--- src/rtl/acc_cpu_core.sv ---
// Accumulator CPU core: fetch/decode/execute FSM driving one shared ROM/RAM bus with wait states.
// Optional carry flag for ADD (and SKZ on carry) is built when ACC_CPU_CARRY_EN is defined.
module acc_cpu_core #(
  parameter int                 DATA_W   = 8,
  parameter int                 ADDR_W   = 5,
  parameter logic [ADDR_W-1:0]  RESET_PC = '0
) (
  input  logic              clk,
  input  logic              reset,
  output logic [ADDR_W-1:0] addr,
  output logic              rd,
  output logic              wr,
  input  logic [DATA_W-1:0] rdata,
  output logic [DATA_W-1:0] wdata,
  input  logic              mem_ready,
  output logic              halt,
  output logic              fetch,
  output logic [2:0]        opcode,
  output logic [ADDR_W-1:0] ir_addr,
`ifdef ACC_CPU_CARRY_EN
  output logic              carry,
`endif
  output logic [ADDR_W-1:0] pc_addr
);

  typedef enum logic [2:0] {
    S_IDLE, S_FETCH, S_DECODE, S_READ, S_WRITE, S_HALT
  } state_t;

  localparam logic [2:0] OP_HLT = 3'd0;
  localparam logic [2:0] OP_SKZ = 3'd1;
  localparam logic [2:0] OP_ADD = 3'd2;
  localparam logic [2:0] OP_AND = 3'd3;
  localparam logic [2:0] OP_XOR = 3'd4;
  localparam logic [2:0] OP_STO = 3'd6;
  localparam logic [2:0] OP_JMP = 3'd7;
  localparam logic [ADDR_W-1:0] PC_ONE = {{(ADDR_W-1){1'b0}}, 1'b1};

  // Only the opcode and operand fields of the instruction word are kept.
  state_t              state_q, state_d;
  logic [ADDR_W-1:0]   pc_q, pc_d;
  logic [DATA_W-1:0]   acc_q, acc_d;
  logic [ADDR_W+2:0]   ir_q, ir_d;
  logic [2:0]          op_w;
  logic [ADDR_W-1:0]   operand_w;
  logic                skip_w;
`ifdef ACC_CPU_CARRY_EN
  logic                carry_q, carry_d;
  logic [DATA_W:0]     sum_w;
  assign sum_w  = {1'b0, acc_q} + {1'b0, rdata};
  assign skip_w = (acc_q == '0) || carry_q;
  assign carry  = carry_q;
`else
  assign skip_w = (acc_q == '0);
`endif

  assign op_w      = ir_q[ADDR_W+2 -: 3];
  assign operand_w = ir_q[ADDR_W-1:0];

  always_comb begin
    state_d = state_q;
    pc_d    = pc_q;
    acc_d   = acc_q;
    ir_d    = ir_q;
`ifdef ACC_CPU_CARRY_EN
    carry_d = carry_q;
`endif
    case (state_q)
      S_IDLE:  state_d = S_FETCH;
      S_FETCH: if (mem_ready) begin
        ir_d    = {rdata[DATA_W-1 -: 3], rdata[ADDR_W-1:0]};
        pc_d    = pc_q + PC_ONE;
        state_d = S_DECODE;
      end
      S_DECODE: begin
        case (op_w)
          OP_HLT: state_d = S_HALT;
          OP_SKZ: begin
            if (skip_w) pc_d = pc_q + PC_ONE;
            state_d = S_FETCH;
          end
          OP_JMP: begin
            pc_d    = operand_w;
            state_d = S_FETCH;
          end
          OP_STO:  state_d = S_WRITE;
          default: state_d = S_READ;
        endcase
      end
      S_READ: if (mem_ready) begin
        case (op_w)
`ifdef ACC_CPU_CARRY_EN
          OP_ADD:  begin acc_d = sum_w[DATA_W-1:0]; carry_d = sum_w[DATA_W]; end
          OP_AND:  begin acc_d = acc_q & rdata; carry_d = 1'b0; end
          OP_XOR:  begin acc_d = acc_q ^ rdata; carry_d = 1'b0; end
          default: begin acc_d = rdata; carry_d = 1'b0; end
`else
          OP_ADD:  acc_d = acc_q + rdata;
          OP_AND:  acc_d = acc_q & rdata;
          OP_XOR:  acc_d = acc_q ^ rdata;
          default: acc_d = rdata;
`endif
        endcase
        state_d = S_FETCH;
      end
      S_WRITE: if (mem_ready) state_d = S_FETCH;
      S_HALT:  state_d = S_HALT;
      default: state_d = S_IDLE;
    endcase
  end

  always_ff @(posedge clk or posedge reset) begin
    if (reset) begin
      state_q <= S_IDLE;
      pc_q    <= RESET_PC;
      acc_q   <= '0;
      ir_q    <= '0;
`ifdef ACC_CPU_CARRY_EN
      carry_q <= 1'b0;
`endif
    end else begin
      state_q <= state_d;
      pc_q    <= pc_d;
      acc_q   <= acc_d;
      ir_q    <= ir_d;
`ifdef ACC_CPU_CARRY_EN
      carry_q <= carry_d;
`endif
    end
  end

  // Bus strobes come straight from the state register so reset drops them asynchronously.
  always_comb begin
    addr  = '0;
    rd    = 1'b0;
    wr    = 1'b0;
    fetch = 1'b0;
    halt  = 1'b0;
    case (state_q)
      S_FETCH: begin addr = pc_q; rd = 1'b1; fetch = 1'b1; end
      S_READ:  begin addr = operand_w; rd = 1'b1; end
      S_WRITE: begin addr = operand_w; wr = 1'b1; end
      S_HALT:  halt = 1'b1;
      default: ;
    endcase
  end

  assign wdata   = acc_q;
  assign opcode  = op_w;
  assign ir_addr = operand_w;
  assign pc_addr = pc_q;

endmodule
--- config.mk ---
export PLATFORM = asap7
export DESIGN_NAME = acc_cpu_core
export DESIGN_NICKNAME = d
export VERILOG_FILES = /design/src/rtl/acc_cpu_core.sv
export SDC_FILE = /design/constraint.sdc
export NUM_CORES = 1
export LEC_CHECK = 0
export BUFFER_PORTS_ARGS = -buffer_cell BUFx2_ASAP7_75t_R
export CELL_PAD_IN_SITES_DETAIL_PLACEMENT = 2
export CELL_PAD_IN_SITES_GLOBAL_PLACEMENT = 2
export CORE_UTILIZATION = 30
export CORNER = BC
export DETAILED_ROUTE_END_ITERATION = 8
export PLACE_DENSITY_LB_ADDON = 0.1
export SYNTH_ARGS = -nofsm -noshare
export SYNTH_HDL_FRONTEND = slang
export SYNTH_SLANG_ARGS = --single-unit
--- constraint.sdc ---
# times in ps, capacitances in fF
create_clock -name clk -period 620 [get_ports clk]
set_input_delay 62 -clock clk [delete_from_list [all_inputs] [get_ports clk]]
set_output_delay 62 -clock clk [all_outputs]
set_load 10 [all_outputs]
==> results.cfg, run 1 <==
[clock_tree]
root_buffer = BUFx2
cts_buffers = 3
cts_setup_buffers = 0
cts_num_sinks = 24
htreeDepth = 1
ctsResizeCount = 0
path_clk_slew_ps = 33
insertion_delay_ps = 38
clockBufferDepth = 2
ctsHoldBuffers = 0
cts_tree = built

[setup_path]
arrival_ps = 334
worst-path-max-fanout = 21
worstPathRequired_ps = 647
crit_path_end_kind = flip-flop
start_kind = flip-flop
crit_type = reg2reg
r2r_cells = 5

[synthesis]
ys_async_sr_fraction = 1.00
synthSimpleGateAreaFrac = 0.194
synth.ff_latch_count = 24
ys_warn_count = 1
synth_compound_area_frac = 0.340
synth.cell_area_sq_um = 31.0
synthFlopType = DFFASRHQNx1
seq_area_frac_synth = 0.293
synth_comb_area_leader = compound AO/OA/AOI/OAI gates
yosysUniqueCellTypes = 34
synth-xor-area-share = 0.0465
synth_area_per_cell_sq_um = 0.120
postSynthCellCount = 258
yosys.area_share.adder = 0.0235

[sta]
tightest_slew_ps = 166
period_share = 0.494
drv_slew = 0
finClkSkew_ps = 3.18
report.final.setup_viol = 0
fin_crit_ps = 306
grt_setup_unrepaired = false
tns_ps = 0
worst_slack_ps = 314
hold_violations = 0
relSlewSlack = 0.482
hold_ws_ps = 40.3
fmax_ghz = 3.26

[flow_run]
maxCapViolations = 0

[global_routing]
grt_pass1_vias = 2501
grt-ovfl-total = 0
grt_start_max_net_pins = 25
grt_first_pass_wirelength_um = 1340
grtUsageTotal = 0.0703

[floorplanning]
core_sq_um = 101
fp-row-count = 37
initial_core_util = 0.308
boundaryPins = 41
die_h_um = 12.2
die_x_um = 12.2
fp.dieArea_sq_um = 148

[power_and_ir_drop]
power_switching_mw = 0.368
p_leak_nw = 18.8
total_power_mw = 0.665
swShare = 0.553
comb_power_share = 0.704
ir_worst_vdd_mv = 4.02
internal_power_mw = 0.298
p_per_area_nw_per_um2 = 18400
p_seq_frac = 0.244
p_clk_frac = 0.051

[place]
dp.cells = 377
preCtsSetupSlack_ps = 321
gp_congestion = 0.536
dp_hpwl_um = 632
portBuffers = 40

[drt]
avgViaCountPerCell = 6.74
final_antenna_net_count = 0
routed_wirelength_um = 846
firstDrtPassIters = 3
post-route-drc-count = 0
wl_m3_um = 415
vias = 2568
wl_m2_um = 372
avgRoutedWirePerCell_um = 2.22
drtIter0Drc = 97
wl_m4_um = 42

[finish]
fillers = 649
post_route_cells_drive_above_1_share = 0.339
final_cells = 381
nets = 320
num_antenna_cells = 0
final_common_cell = BUFx2
area_delta_synth_final_pct = 16.3
final_cell_mix = BUFx2, INVx1, AO21x1

[worst_hold_path]
hp-class = in2reg
min_path_cells = 2

[outcome]
status = complete, no violations
[cell families after synthesis]
family          count (synthesis)
compound gates                 97
simple gates                   66
buf+inv                        56
flops                          24
xor+xnor                        9
fa+ha+maj                       5
other cells                     1
[stage by stage]
step            util  cell area (sq um)
2_1_floorplan      -               32.0
3_3_place_gp   0.354               35.7
3_5_place_dp   0.354               35.7
4_1_cts        0.358               36.1
5_1_grt        0.358               36.1
6_report       0.358               36.1
[power by group through the flow]
stage / clock (mW) / combinational [mW] / sequential [mW]
2_1_floorplan: 0 / 0.438 / 0.129
3_3_place_gp: 0 / 0.470 / 0.165
3_5_place_dp: 0 / 0.472 / 0.165
4_1_cts: 0.0347 / 0.473 / 0.163
5_1_grt: 0.0361 / 0.489 / 0.167
6_report: 0.0340 / 0.469 / 0.163
[flip-flops by register name, summed over array words and instances, names as in the netlist]
name and cells:
wdata 8, pc_addr 5, ir_q 8, state_q 3
[final cells by class]
type / count / area (sq um) / area share
clock buffer: 4 / 0.394 / 0.0109
inverter: 38 / 1.74 / 0.0481
multi-input combinational: 177 / 18.7 / 0.519
sequential: 24 / 9.10 / 0.252
tap: 74 / 2.16 / 0.0598
tie: 24 / 1.05 / 0.0291
timing repair buffer: 40 / 2.92 / 0.0808
[per-layer routing]
layer,track usage,vias to the layer above,part of all wire
M1,-,983,-
M2,0.169,1481,0.44
M3,0.144,86,0.49
M4,0.0144,18,0.050
M5,0.0144,0,0.019
M6,0,0,0
M7,0,-,0
[path summary, 6_finish.rpt]
kind	slack, ps	from	to
setup reg to reg	314	state_q[1]	pc_addr[0]
setup / recovery	314	state_q[1]	pc_addr[0]
hold reg to reg	51	wdata[6]	wdata[6]
hold / removal	40	rdata[0]	ir_q[0]
min in group asynchronous	60	reset	pc_addr[4]
max in group asynchronous	534	reset	ir_q[4]
[Yosys cell counts (2+ instances only)]
library cell,n,area [sq um]
MAJx2,4,0.525
NAND2x1,22,1.92
OR4x1,9,0.919
BUFx3,2,0.175
INVx2,2,0.117
AO32x1,6,0.700
AO21x1,29,2.54
OR3x1,6,0.525
AOI22x1,5,0.729
AND3x1,11,0.962
AO221x1,3,0.437
OA21x2,25,2.55
NOR2x1,8,0.700
XOR2x2,2,0.321
AND2x2,3,0.262
XNOR2x2,7,1.12
OAI21x1,9,1.05
AO22x1,4,0.525
BUFx2,15,1.09
DFFASRHQNx1,24,9.10
AND4x1,3,0.306
INVx1,35,1.53
OR5x1,2,0.233
OA211x2,12,1.40
[critical path: stages, from the launching register on]
cell,delay [ps]
DFFASRHQNx1,94
INVx1,29
OR4x1,71
AO32x2,54
INVx1,17
OA211x2,22
Power figures use the tool's default switching activity.
==> run 2, diff against run 1 <==
--- a/config.mk
+++ b/config.mk
@@ -5,6 +5,7 @@
 export SDC_FILE = /design/constraint.sdc
 export NUM_CORES = 1
 export LEC_CHECK = 0
+export ABC_AREA = 1
 export BUFFER_PORTS_ARGS = -buffer_cell BUFx2_ASAP7_75t_R
 export CELL_PAD_IN_SITES_DETAIL_PLACEMENT = 2
 export CELL_PAD_IN_SITES_GLOBAL_PLACEMENT = 2
==> constraint.sdc (replaced) <==
# times in ps, capacitances in fF
create_clock -name clk -period 250 [get_ports clk]
set_input_delay 25 -clock clk [delete_from_list [all_inputs] [get_ports clk]]
set_output_delay 25 -clock clk [all_outputs]
set_load 10 [all_outputs]
==> run 2 against run 1 <==
  * Worst setup slack worse by 300 ps
  * Synthesized cell count is 7.0% higher
  * Sequential share of layout area is 2.0 points lower
  * Area after synthesis is 6.2% higher
  * Worst hold slack worse by 39 ps
  * Clock skew is 1.1 ps higher
  * Register-to-register slack worse by 280 ps
  * Critical path depth is 1 higher
  * Core utilization is 0.91 points higher
  * First-iteration DRC count is 56% lower
==> results.cfg, run 2 <==
[synthesis]
synth_common_cells = INVx1, NOR2x1, NAND2x1, DFFASRHQNx1, AO21x1
synthFlopType = DFFASRHQNx1
yosysMostFrequentCell = INVx1
ys_warn_count = 1
synthSimpleGateAreaFrac = 0.281
yosys.area_share.adder = 0.00619
synth_top_area_share = 0.276
synth_compound_area_frac = 0.285
yosysUniqueCellTypes = 38
ys_async_sr_fraction = 1.00
synth_area_per_cell_sq_um = 0.119
postSynthCellCount = 276
seq_area_frac_synth = 0.276
synth-xor-area-share = 0.0535
synth.cell_area_sq_um = 33.0
yosys.area.top_type = DFFASRHQNx1
synth.ff_latch_count = 24
synth.area.top_cells = DFFASRHQNx1, NOR2x1, NAND2x1, AOI21x1, OAI21x1
synth_comb_area_leader = compound AO/OA/AOI/OAI gates

[finish]
num_antenna_cells = 0
final_cell_mix = INVx1, BUFx2, NOR2x1
post_route_cells_drive_above_1_share = 0.278
multi_input_area_sq_um = 20.6
final_util = 0.367
nets = 355
area_delta_synth_final_pct = 19.1
regArea_sq_um = 9.10
fillers = 711
final_cells = 418

[setup_path]
start_kind = flip-flop
r2r_cells = 8
timing.rr.end = wdata[4]
r2r_slack_ps = 34
crit_type = reg2out
arrival_ps = 212
r2r_start = wdata[0]
worstPathRequired_ps = 225
crit_path_end_kind = output pin
worst-path-max-fanout = 5

[floorplanning]
fp-row-count = 38
initial_core_util = 0.308
die_h_um = 12.5
die_x_um = 12.5
fp.dieArea_sq_um = 156
boundaryPins = 41
core_sq_um = 107

[clock_tree]
clockBufferDepth = 2
insertion_delay_ps = 39
cts_tree = built
path_clk_slew_ps = 34
cts_buffers = 3
cts_num_sinks = 24
root_buffer = BUFx2
ctsResizeCount = 0
htreeDepth = 1

[sta]
drv_slew = 0
fmax_ghz = 4.21
report.final.setup_viol = 0
finClkSkew_ps = 4.29
relSlewSlack = 0.502
worst_slack_ps = 12.5
tightest_slew_ps = 159
period_share = 0.950
hold_violations = 0
fin_crit_ps = 237
grt_setup_unrepaired = false
tns_ps = 0

[drt]
firstDrtPassIters = 4
final_antenna_net_count = 0
routed_wirelength_um = 843
avgViaCountPerCell = 6.12
post-route-drc-count = 0
avgRoutedWirePerCell_um = 2.02
drtIter0Drc = 43
vias = 2559

[global_routing]
grt_first_pass_wirelength_um = 1340
grt_pass1_vias = 2557
grt-ovfl-total = 0
grtUsageTotal = 0.0696
grt_start_max_net_pins = 25

[place]
preCtsSetupSlack_ps = 38.5
gp_congestion = 0.520
portBuffers = 40
dp_hpwl_um = 707
dp.cells = 411

[power_and_ir_drop]
internal_power_mw = 0.689
power_switching_mw = 0.966
p_seq_frac = 0.192
ir_worst_vdd_mv = 9.26
comb_power_share = 0.757
p_leak_nw = 20.1
p_clk_frac = 0.050
total_power_mw = 1.66
p_per_area_nw_per_um2 = 42200
swShare = 0.584

[worst_hold_path]
min_to = wdata[0]
hp-class = in2reg
min_path_cells = 3
worstHoldStart = rdata[0]

[outcome]
status = complete, no violations

[flow_run]
maxCapViolations = 0
-- run 2: cell count changes after synthesis, sizes merged, moves of 10 or more --
cell   change
INV       +12
OA211     -10
OA21      -18
AOI21     +17
BUF       -10
NOR2      +32
-- run 2: kinds of logic after synthesis --
family	count (synthesis)
adder cells (fa/ha/maj)	1
flip-flops	24
XOR/XNOR	11
AND/OR/NAND/NOR	98
AO/OA/AOI/OAI	83
buffers and inverters	58
other	1
-- run 2: power groups by stage --
stage | sequential (mW) | clock, mW | combinational (mW)
2_1_floorplan | 0.300 | 0 | 1.10
3_3_place_gp | 0.332 | 0 | 1.24
3_5_place_dp | 0.335 | 0 | 1.24
4_1_cts | 0.327 | 0.0856 | 1.25
5_1_grt | 0.324 | 0.0885 | 1.31
6_report | 0.318 | 0.0833 | 1.25
-- run 2: how the worst max path moves through the flow --
stage / startpoint / end / slack (ps)
6_report: state_q[0] / addr[4] / 13
5_1_grt: state_q[2] / addr[3] / 4
4_1_cts: state_q[1] / addr[4] / 4
3_5_place_dp: wdata[0] / wdata[4] / 39
3_3_place_gp: rdata[0] / wdata[4] / 39
2_1_floorplan: wdata[1] / wdata[4] / 21
-- run 2: worst max-delay path, cell delays in order (launching register included) --
cell         delay [ps]
DFFASRHQNx1          61
INVx2                15
AND3x1               21
NOR2x1               11
INVx1                16
AO32x1               21
BUFx2                27
-- run 2: area by class of cell --
| cell class | count | area share |
|---|---|---|
| sequential | 24 | 0.232 |
| tap | 76 | 0.0565 |
| multi-input combinational | 193 | 0.525 |
| inverter | 50 | 0.0602 |
| clock buffer | 4 | 0.0100 |
| tie | 24 | 0.0268 |
| timing repair buffer | 47 | 0.0899 |
-- run 2: through the flow --
stage	area (sq um)	hold WS, ps
after floorplan	34.0	29.1
after global placement	38.6	46.9
after CTS	39.1	1.09
final	39.2	1.38
after detailed placement	38.6	47.0
after global routing	39.2	1.11
-- run 2: per-layer routing --
metal / global-route usage / up-vias / routed length (um)
M3: 0.151 / 81 / 433
M4: 0.0123 / 21 / 45
M6: 0 / 0 / 0
M7: 0 / - / 0
M2: 0.155 / 1449 / 339
M1: - / 1008 / -
M5: 0.0176 / 0 / 25
-- run 2: timing repair --
item	4_1_cts	5_1_grt
pin swaps	0	0
hold buffers	0	0
endpoints found under the setup margin	5	5
setup buffers	1	2
==> run 3, diff against run 2 <==
--- a/config.mk
+++ b/config.mk
@@ -9,7 +9,7 @@
 export BUFFER_PORTS_ARGS = -buffer_cell BUFx2_ASAP7_75t_R
 export CELL_PAD_IN_SITES_DETAIL_PLACEMENT = 2
 export CELL_PAD_IN_SITES_GLOBAL_PLACEMENT = 2
-export CORE_UTILIZATION = 30
+export CORE_UTILIZATION = 33
 export CORNER = BC
 export DETAILED_ROUTE_END_ITERATION = 8
 export PLACE_DENSITY_LB_ADDON = 0.1
==> run 3 against run 2 <==
  * Wire length decreased by 3.1%
  * Register-to-register slack improved by 3 ps
  * Sequential share of layout area is 0.13 points higher
  * Largest power group unchanged
  * Core utilization up 3.7 points
  * Global-route usage hardly changed
  * Count of clock-buffer cells in the layout did not move
  * Sequential power grew 2%
  * Die area fell by 7.7%
  * Clock skew is 0.21 ps lower
  * Worst hold slack improved by 3.2 ps
  * Total power shrank 0.30%
==> results.cfg, run 3 (synthesis gave the netlist of run 2 again) <==
[setup_path]
worst-path-max-fanout = 5
cp_common_cell = INVx1
cp_cell_sequence = INVx1, AND3x1, NOR2x1, INVx1, AO32x1, BUFx2
path_buf_inv = 3
start_kind = flip-flop
crit_type = reg2out
max_stage_delay_ps = 49
path_delay_family = buffers and inverters
crit_path_end_kind = output pin
arrival_ps = 211
worstPathRequired_ps = 225
cp_slowest_cell = DFFASRHQNx1

[drt]
wl_m2_um = 341
avgViaCountPerCell = 6.14
avgRoutedWirePerCell_um = 1.98
wl_m3_um = 426
wl_m4_um = 28
post-route-drc-count = 0
vias = 2535
drtIter0Drc = 39
final_antenna_net_count = 0
routed_wirelength_um = 817
firstDrtPassIters = 4

[clock_tree]
cts_buffers = 3
htreeDepth = 1
cts_num_sinks = 24
root_buffer = BUFx2
path_clk_slew_ps = 34
insertion_delay_ps = 38
cts_tree = built
clockBufferDepth = 2

[place]
dp.cells = 406
gp_congestion = 0.531
portBuffers = 40
dp_hpwl_um = 689
preCtsSetupSlack_ps = 44.1

[sta]
period_share = 0.943
tightest_slew_ps = 163
hold_violations = 0
fin_crit_ps = 236
report.final.setup_viol = 0
finClkSkew_ps = 4.08
relSlewSlack = 0.492
tns_ps = 0
worst_slack_ps = 14.1
fmax_ghz = 4.24
grt_setup_unrepaired = false
drv_slew = 0

[floorplanning]
fp-row-count = 36
initial_core_util = 0.341
fp.dieArea_sq_um = 144
core_sq_um = 96.6
boundaryPins = 41
die_x_um = 12.0
die_h_um = 12.0

[global_routing]
grt_first_pass_wirelength_um = 1320
grtUsageTotal = 0.0700
grt_pass1_vias = 2592
grt-ovfl-total = 0
grt_start_max_net_pins = 25

[finish]
fillers = 650
final_cell_mix = BUFx2, INVx1, NOR2x1
final_cells = 413
regArea_sq_um = 9.10
post_route_cells_drive_above_1_share = 0.276
num_antenna_cells = 0
final_util = 0.404
final_common_cell = BUFx2
area_delta_synth_final_pct = 18.4
nets = 354
multi_input_area_sq_um = 20.6

[power_and_ir_drop]
ir_worst_vdd_mv = 12.7
p_leak_nw = 20.0
total_power_mw = 1.65
p_per_area_nw_per_um2 = 42300

[outcome]
status = complete, no violations

[flow_run]
maxCapViolations = 0

[worst_hold_path]
hp-class = in2reg
==> run 3: cell count changes in the layout (fill, tap and decap cells not counted) <==
cell / delta
BUFx2: +1
BUFx3: -2
==> run 3: area by class of cell <==
cell class                 instances  area share
multi-input combinational        193       0.528
sequential                        24       0.233
timing repair buffer              46      0.0878
inverter                          50      0.0605
tap                               72      0.0538
tie                               24      0.0269
clock buffer                       4      0.0101
==> run 3: what timing repair did <==
| action | in CTS | in global routing |
|---|---|---|
| hold buffers | 1 | 0 |
| setup buffers | 0 | 2 |
| hold endpoints to repair | 1 | 0 |
| gates resized for setup | 0 | 0 |
| endpoints found under the setup margin | 0 | 5 |
==> run 3: final timing paths <==
path	depth (start not counted)	from	slack, ps	to
worst max register to register	8	wdata[0]	37	wdata[4]
worst min-delay path	3	rdata[3]	5	wdata[3]
max in group asynchronous	2	reset	200	pc_addr[1]
worst max-delay path	6	state_q[2]	14	addr[2]
worst min register to register	3	pc_addr[4]	51	pc_addr[4]
min in group asynchronous	2	reset	22	wdata[5]
==> run 3: report_power, final <==
part / switching [mW] / internal, mW / total (mW)
Combinational: 0.831 / 0.410 / 1.24
Sequential: 0.0862 / 0.239 / 0.325
Clock: 0.0492 / 0.0346 / 0.0838
Total: 0.967 / 0.684 / 1.65
==> run 3: metal layers <==
metal | part of all wire | global-route usage | vias to the layer above
M7 | 0 | 0 | -
M6 | 0 | 0 | 0
M5 | 0.024 | 0.0171 | 0
M4 | 0.034 | 0.00733 | 22
M3 | 0.52 | 0.155 | 77
M2 | 0.42 | 0.157 | 1430
M1 | - | - | 1006
==> run 3: metrics by stage <==
step                hold slack (ps)  instance area, sq um
floorplan                      29.1                  34.0
global placement               44.7                  38.4
detailed placement             44.5                  38.4
CTS                            4.08                  38.8
global route                   3.88                  39.0
finish                         4.54                  39.0
==> run 3: worst min-delay path: cells and delay by family <==
family | cells | cell delay, ps
buffers and inverters | 1 | 15
AOI/OAI and AO/OA | 2 | 18
